==> config.mk <==
export PLATFORM = asap7
export DESIGN_NAME = mem_sram_ctrl
export DESIGN_NICKNAME = d
export VERILOG_FILES = /design/src/rtl/mem_sram_ctrl.sv
export SDC_FILE = /design/constraint.sdc
export NUM_CORES = 1
export LEC_CHECK = 0
export BUFFER_PORTS_ARGS = -buffer_cell BUFx2_ASAP7_75t_R
export CAP_MARGIN = 20
export CORE_MARGIN = 1.5
export CORE_UTILIZATION = 50
export CORNER = BC
export DETAILED_ROUTE_END_ITERATION = 8
export GPL_TIMING_DRIVEN = 0
export PLACE_DENSITY = 0.88
export SYNTH_ARGS = -nofsm -noshare
export SYNTH_HDL_FRONTEND = slang
export SYNTH_SLANG_ARGS = --single-unit
==> constraint.sdc <==
# times in ps, capacitances in fF
create_clock -name clk -period 200 [get_ports clk]
set_input_delay 40 -clock clk [delete_from_list [all_inputs] [get_ports clk]]
set_output_delay 40 -clock clk [all_outputs]
set_load 0.5 [all_outputs]
==> src/rtl/mem_sram_ctrl.sv <==
// Memory-stage SRAM controller: turns EXE/MEM load/store requests into fixed-wait-state
// accesses on a single-port 32-bit SRAM and stalls the pipeline while an access is in flight.
module mem_sram_ctrl #(
    parameter logic [31:0] BASE_ADDR   = 32'd1024,
    parameter int          ADDR_W      = 16,
    parameter int          WAIT_CYCLES = 4
) (
    input  logic              clk,
    input  logic              rst_n,
    input  logic              MEM_R_EN,
    input  logic              MEM_W_EN,
    input  logic [31:0]       ALU_Res,
    input  logic [31:0]       Val_Rm,
    output logic              freeze,
    output logic              ready,
    output logic [31:0]       read_data,
    output logic [ADDR_W-1:0] sram_addr,
    output logic [31:0]       sram_dq_out,
    input  logic [31:0]       sram_dq_in,
    output logic              sram_dq_oe,
    output logic              sram_ce_n,
    output logic              sram_oe_n,
    output logic              sram_we_n
);

    typedef enum logic [1:0] {
        IDLE,
        ACCESS,
        DONE
    } state_t;

    localparam logic [3:0] CNT_INIT = 4'(WAIT_CYCLES - 1);

    state_t              state_q, state_d;
    logic [3:0]          cnt_q, cnt_d;
    logic [ADDR_W-1:0]   addr_q, addr_d;
    logic [31:0]         wdata_q, wdata_d;
    logic                wr_q, wr_d;
    logic [31:0]         rdata_q, rdata_d;

    logic                req;
    logic [ADDR_W-1:0]   word_addr;
    logic                access;

    assign req       = MEM_R_EN | MEM_W_EN;
    assign word_addr = ADDR_W'((ALU_Res - BASE_ADDR) >> 2);

    always_comb begin
        // NOTE: every next-state variable gets its hold value first so no path infers a latch.
        state_d = state_q;
        cnt_d   = cnt_q;
        addr_d  = addr_q;
        wdata_d = wdata_q;
        wr_d    = wr_q;
        rdata_d = rdata_q;
        unique case (state_q)
            IDLE: begin
                if (req) begin
                    state_d = ACCESS;
                    cnt_d   = CNT_INIT;
                    addr_d  = word_addr;
                    wdata_d = Val_Rm;
                    wr_d    = MEM_W_EN;  // both enables set means store
                end
            end
            ACCESS: begin
                if (cnt_q == 4'd0) begin
                    state_d = DONE;
                    if (!wr_q) begin
                        rdata_d = sram_dq_in;
                    end
                end else begin
                    cnt_d = cnt_q - 4'd1;
                end
            end
            DONE:    state_d = IDLE;
            default: state_d = IDLE;
        endcase
    end

    // NOTE: sequential state uses non-blocking assignments so all registers update together.
    always_ff @(posedge clk or negedge rst_n) begin
        if (!rst_n) begin
            state_q <= IDLE;
            cnt_q   <= 4'd0;
            addr_q  <= '0;
            wdata_q <= 32'd0;
            wr_q    <= 1'b0;
            rdata_q <= 32'd0;
        end else begin
            state_q <= state_d;
            cnt_q   <= cnt_d;
            addr_q  <= addr_d;
            wdata_q <= wdata_d;
            wr_q    <= wr_d;
            rdata_q <= rdata_d;
        end
    end

    // Strobes decode only registered state, so reset releases them immediately.
    assign access      = (state_q == ACCESS);
    assign sram_ce_n   = !access;
    assign sram_oe_n   = !(access && !wr_q);
    assign sram_we_n   = !(access && wr_q);
    assign sram_dq_oe  = access && wr_q;
    assign sram_dq_out = wdata_q;
    assign sram_addr   = addr_q;

    assign ready     = (state_q == DONE);
    assign freeze    = req && (state_q != DONE);
    assign read_data = rdata_q;

endmodule

==> results.txt, run 1 <==
Fill cells - 615
diode count - 0
Cells after DPL - 743
via count - 4815
Core ar. - 118 um^2
CP endpoint kind - output pin
mapped cell area - 59.9 um^2
top_reg_cell synth - DFFASRHQNx1
post-DR vias/cell - 6.29
RR Startpoint - state_q[0]$_DFFE_PN0P_
fmax - 4.98 GHz
CP Max Fanout - 5
die width - 13.9 um
Core Rows - 40
most frequent cells in the layout - BUFx2, INVx1, DFFASRHQNx1, TIEHIx1, AO21x1
Setup CP Type - flip-flop to output pin
Max Slew Vio Count - 0
ys async rst share - 1.00
flops & latches, synth - 87
CTS root buffer - BUFx4
cts bufs inserted - 9
area fraction of the dominant cell type after synthesis - 0.550
Multi-input gate area - 20.1 um^2
global-route wire length before repair - 2270 um
Routed WL per cell - 1.90 um
hold path startpoint - ALU_Res[16]
register area - 33.0 um^2
PD cells - 40600 nW/um^2
Final nets - 782
Max IR drop VDD - 20.9 mV
largest net degree at the start of global routing - 39
post-route antenna net violation count - 0
clk buf depth - 2
gr usage total - 0.0905
Synth Warn # - 1
Hold EP - sram_addr[14]$_DFFE_PN0P_
ranking of synthesized cells by area - DFFASRHQNx1, INVx1, AO21x1, AND2x2, AND5x1
Total Power - 3.31 mW
Leak - 38.9 nW
Synth area leader - DFFASRHQNx1
clock-pin slew on the worst setup and hold paths - 18 ps
dpl hpwl - 1170 um
WHS Path Cells - 3
gate count after technology mapping - 407
Layout Utilization - 0.692
R2R depth - 6
final hold violations - 0
Arr. time, crit path - 161 ps
Worst-Skew Late Latency - 47 ps
Layout Skew - 3.14 ps
setup repair after global routing missed its margin - true
count of unique library cells instantiated by Yosys - 33
pre-CTS WS - -1.68 ps
crit start category - flip-flop
Die H - 13.9 um
PnR worst setup slack - -0.969 ps
flop-to-flop setup slack - 16 ps
share of layout cells above drive strength 1 - 0.464
First DRT Iteration DRCs - 108
Required @ worst endpoint - 160 ps
Slew @ Worst Pin - 81.0 ps
origin of the worst setup path - state_q[1]$_DFFE_PN0P_
reg-to-reg endpoint - sram_addr[14]$_DFFE_PN0P_
GRT overflow - 0
CTS tree - built
I/O Buffers - 168
post-synthesis average cell area - 0.147 um^2
most common cell after layout, fill and taps aside - BUFx2
residual DRC count - 0
Routability Congestion - 0.548
failing checks - negative setup slack
register area share after synthesis - 0.550
HP Class - input pin to flip-flop
Clock Sinks - 87
final setup fails - 1
htree depth - 3
MaxCap Viol Count - 0
synthesis-to-finish area growth - 36.0%
final wirelength - 1460 um
Ports - 186
Initial Util - 0.509
fin cells - 766
fin crit period - 201 ps
number of global-route vias before repair - 4591
Rel. slew slack - 0.747
status - finished with violations
DRT Pass-1 Iters - 4
Final period util - 1.00
die area - 195 um^2
per-layer routing:
layer  part of all wire  wire (um)  GRT usage
M3                 0.47        689      0.181
M2                 0.32        466      0.182
M4                 0.11        163     0.0275
M7                    0          0          0
M5                0.095        139     0.0569
M6                    0          0          0
repair_timing:
| item | in CTS | in global routing |
|---|---|---|
| endpoints found under the hold margin | 0 | 2 |
| resized for setup | 5 | 3 |
| setup buffers | 7 | 2 |
| pin swaps | 1 | 1 |
| hold buffers | 0 | 1 |
| setup endpoints to repair | 5 | 6 |
state kept, by name, indices dropped and copies added, names as in the netlist:
signal	flops
cnt_q	4
read_data	32
sram_addr	16
sram_dq_out	32
state_q	2
wr_q	1
cells in the mapped netlist, drive strengths merged, types with 2 or more instances:
cell type and number:
OR3 5, AND3 5, AND2 43, DFFASRHQN 87, NAND2 4, OAI21 2, OR5 2, AOI21 2
AND5 32, OA211 4, AO21 74, XNOR2 3, OR2 3, OA21 4, INV 89, AND4 3
AOI22 2, NOR2 4, BUF 31
power by group:
group	internal [mW]	switching, mW	leakage [nW]
registers	1.07	0.104	9.91
clock network	0.213	0.213	1.47
logic	0.923	0.790	27.6
total	2.21	1.11	38.9
metrics by stage:
step / instance area, um^2 / setup TNS [ps] / hold slack, ps
after floorplan: 63.7 / 0 / 23.1
after global placement: 78.3 / -0.484 / 38.3
after detailed placement: 78.9 / -1.68 / 38.8
after CTS: 81.3 / -8.06 / 1.18
after global routing: 81.5 / -17.9 / 1.98
final: 81.5 / -0.969 / 3.99
worst max-delay path, stage by stage, from the launching register on:
cell	delay [ps]
DFFASRHQNx1	55
BUFx3	19
AND3x1	20
INVx1	7
BUFx3	12
final cells by class:
cell class                 count  share of cell area
tap                           80              0.0286
tie                           87              0.0467
multi-input combinational    199               0.246
clock buffer                  13              0.0206
clock inverter                 2             0.00179
sequential                    87               0.405
timing repair buffer         180               0.169
buffer                        29              0.0347
inverter                      89              0.0481
worst max-delay path by stage:
| stage | slack [ps] | end | cells past startpoint |
|---|---|---|---|
| floorplan | 25 | sram_we_n | 5 |
| global placement | -0.5 | sram_we_n | 6 |
| detailed placement | -2 | sram_we_n | 6 |
| CTS | -3 | sram_ce_n | 3 |
| global route | -7 | sram_we_n | 4 |
| finish | -1 | sram_we_n | 4 |
cells by family (layout without fill, tap and decap cells):
| group | Yosys count | in the layout | synth area share |
|---|---|---|---|
| DFF | 87 | 87 | 0.550 |
| buffers and inverters | 120 | 313 | 0.115 |
| xor gates and xnor gates | 4 | 4 | 0.0107 |
| other | 1 | 87 | 0.000730 |
| AOI/OAI and AO/OA | 92 | 92 | 0.154 |
| and+or+nand+nor | 103 | 103 | 0.170 |
No activity file was read; power rests on OpenSTA's default activity.
==> inputs of run 2 (changes only) <==
SETUP_SLACK_MARGIN = 5.0   (was default)
SLEW_MARGIN = 20   (was default)
==> results.txt, run 2 (synthesis results as in run 1) <==
status - finished with violations
final hold slack - 4.44 ps
Worst-Skew Late Latency - 47 ps
origin of the worst setup path - state_q[0]$_DFFE_PN0P_
Setup CP Type - flip-flop to output pin
CTS root buffer - BUFx4
post-DR vias/cell - 6.28
largest net degree at the start of global routing - 35
Routability Congestion - 0.548
die width - 13.9 um
synthesis-to-finish area growth - 36.8%
Core ar. - 118 um^2
final hold violations - 0
First DRT Iteration DRCs - 137
fin crit period - 202 ps
Clock Sinks - 87
I/O Buffers - 168
Post-CTS Hold Buffers - 0
GRT overflow - 0
Layout Utilization - 0.696
HP Class - input pin to flip-flop
residual DRC count - 0
Slew @ Worst Pin - 94.2 ps
Ports - 186
final wirelength - 1500 um
Final period util - 1.01
final setup fails - 1
Rel. slew slack - 0.706
pre-CTS WS - -2.03 ps
Max IR drop VDD - 20.5 mV
RR Startpoint - state_q[1]$_DFFE_PN0P_
DRT Pass-1 Iters - 3
MaxCap Viol Count - 0
post-route antenna net violation count - 0
Fill cells - 618
number of global-route vias before repair - 4634
Arr. time, crit path - 162 ps
fmax - 4.94 GHz
CTS tree - built
Initial Util - 0.509
crit start category - flip-flop
clock-pin slew on the worst setup and hold paths - 18 ps
most common cell after layout, fill and taps aside - BUFx2
cts bufs inserted - 9
failing checks - negative setup slack
gr usage total - 0.0936
htree depth - 3
setup repair after global routing missed its margin - true
CP Max Fanout - 5
CP endpoint kind - output pin
Leak - 39.5 nW
via count - 4832
die area - 195 um^2
Die H - 13.9 um
Layout Skew - 2.52 ps
Routed WL per cell - 1.95 um
Max Slew Vio Count - 0
Core Rows - 40
Setup TNS Final - -2.39 ps
Final nets - 786
diode count - 0
PD cells - 40800 nW/um^2
global-route wire length before repair - 2330 um
PnR worst setup slack - -2.39 ps
most frequent cells in the layout - BUFx2, INVx1, DFFASRHQNx1, TIEHIx1, AO21x1
clk buf depth - 2
Required @ worst endpoint - 160 ps
dpl hpwl - 1180 um
share of layout cells above drive strength 1 - 0.467
hold path startpoint - ALU_Res[16]
==> run 2: cell count changes in the layout (fill, tap and decap cells not counted), moves of 2 or more <==
cell / previous run / this run
BUFx3: 19 / 25
BUFx2: 180 / 178
BUFx6f: 8 / 10
INVx3: 2 / 0
==> run 2: critical path, stage by stage, from the launching register on <==
cell         delay [ps]
DFFASRHQNx1          48
INVx2                11
BUFx6f               14
AND3x1               22
INVx1                 7
BUFx3                12
==> run 2: routing by layer <==
metal  track usage  wire [um]  share of wire
M2           0.190        470           0.31
M3           0.182        704           0.47
M4          0.0289        171           0.11
M5          0.0631        153           0.10
M6               0          0              0
M7               0          0              0
==> run 2: path summary, 6_finish.rpt <==
check | cells past startpoint | slack [ps] | to
max in group asynchronous | 2 | 128 | sram_addr[2]$_DFFE_PN0P_
max reg2reg | 7 | 14 | sram_dq_out[30]$_DFFE_PN0P_
min | 3 | 4 | sram_addr[14]$_DFFE_PN0P_
max | 5 | -2 | sram_we_n
min in group asynchronous | 1 | 5 | read_data[13]$_DFFE_PN0P_
min reg2reg | 1 | 39 | sram_addr[13]$_DFFE_PN0P_
==> run 2: area by class of cell <==
type,count,area [um^2],area share
Buffer,30,2.97,0.0363
Timing Repair Buffer,183,14.1,0.173
Tie cell,87,3.81,0.0464
Inverter,89,3.95,0.0482
Tap cell,80,2.33,0.0285
Clock buffer,14,1.65,0.0201
Sequential cell,87,33.0,0.402
Multi-Input combinational cell,199,20.1,0.246
==> run 2: power breakdown <==
| group | switching [mW] | total, mW | internal (mW) |
|---|---|---|---|
| sequential | 0.104 | 1.17 | 1.07 |
| clock | 0.201 | 0.399 | 0.199 |
| combinational | 0.811 | 1.77 | 0.960 |
==> run 2: what timing repair did <==
action	4_1_cts	5_1_grt
pin swaps	1	3
endpoints found under the setup margin	6	5
setup buffers	10	3
resized for setup	10	4
==> run 2: metrics by stage <==
| stage | std cells | instance area, um^2 | power, mW |
|---|---|---|---|
| after global placement | 741 | 78.3 | 2.83 |
| after floorplan | 493 | 63.7 | 2.32 |
| after CTS | 766 | 81.6 | 3.33 |
| after global routing | 769 | 82.0 | 3.47 |
| final | 769 | 82.0 | 3.34 |
| after detailed placement | 743 | 78.9 | 2.87 |
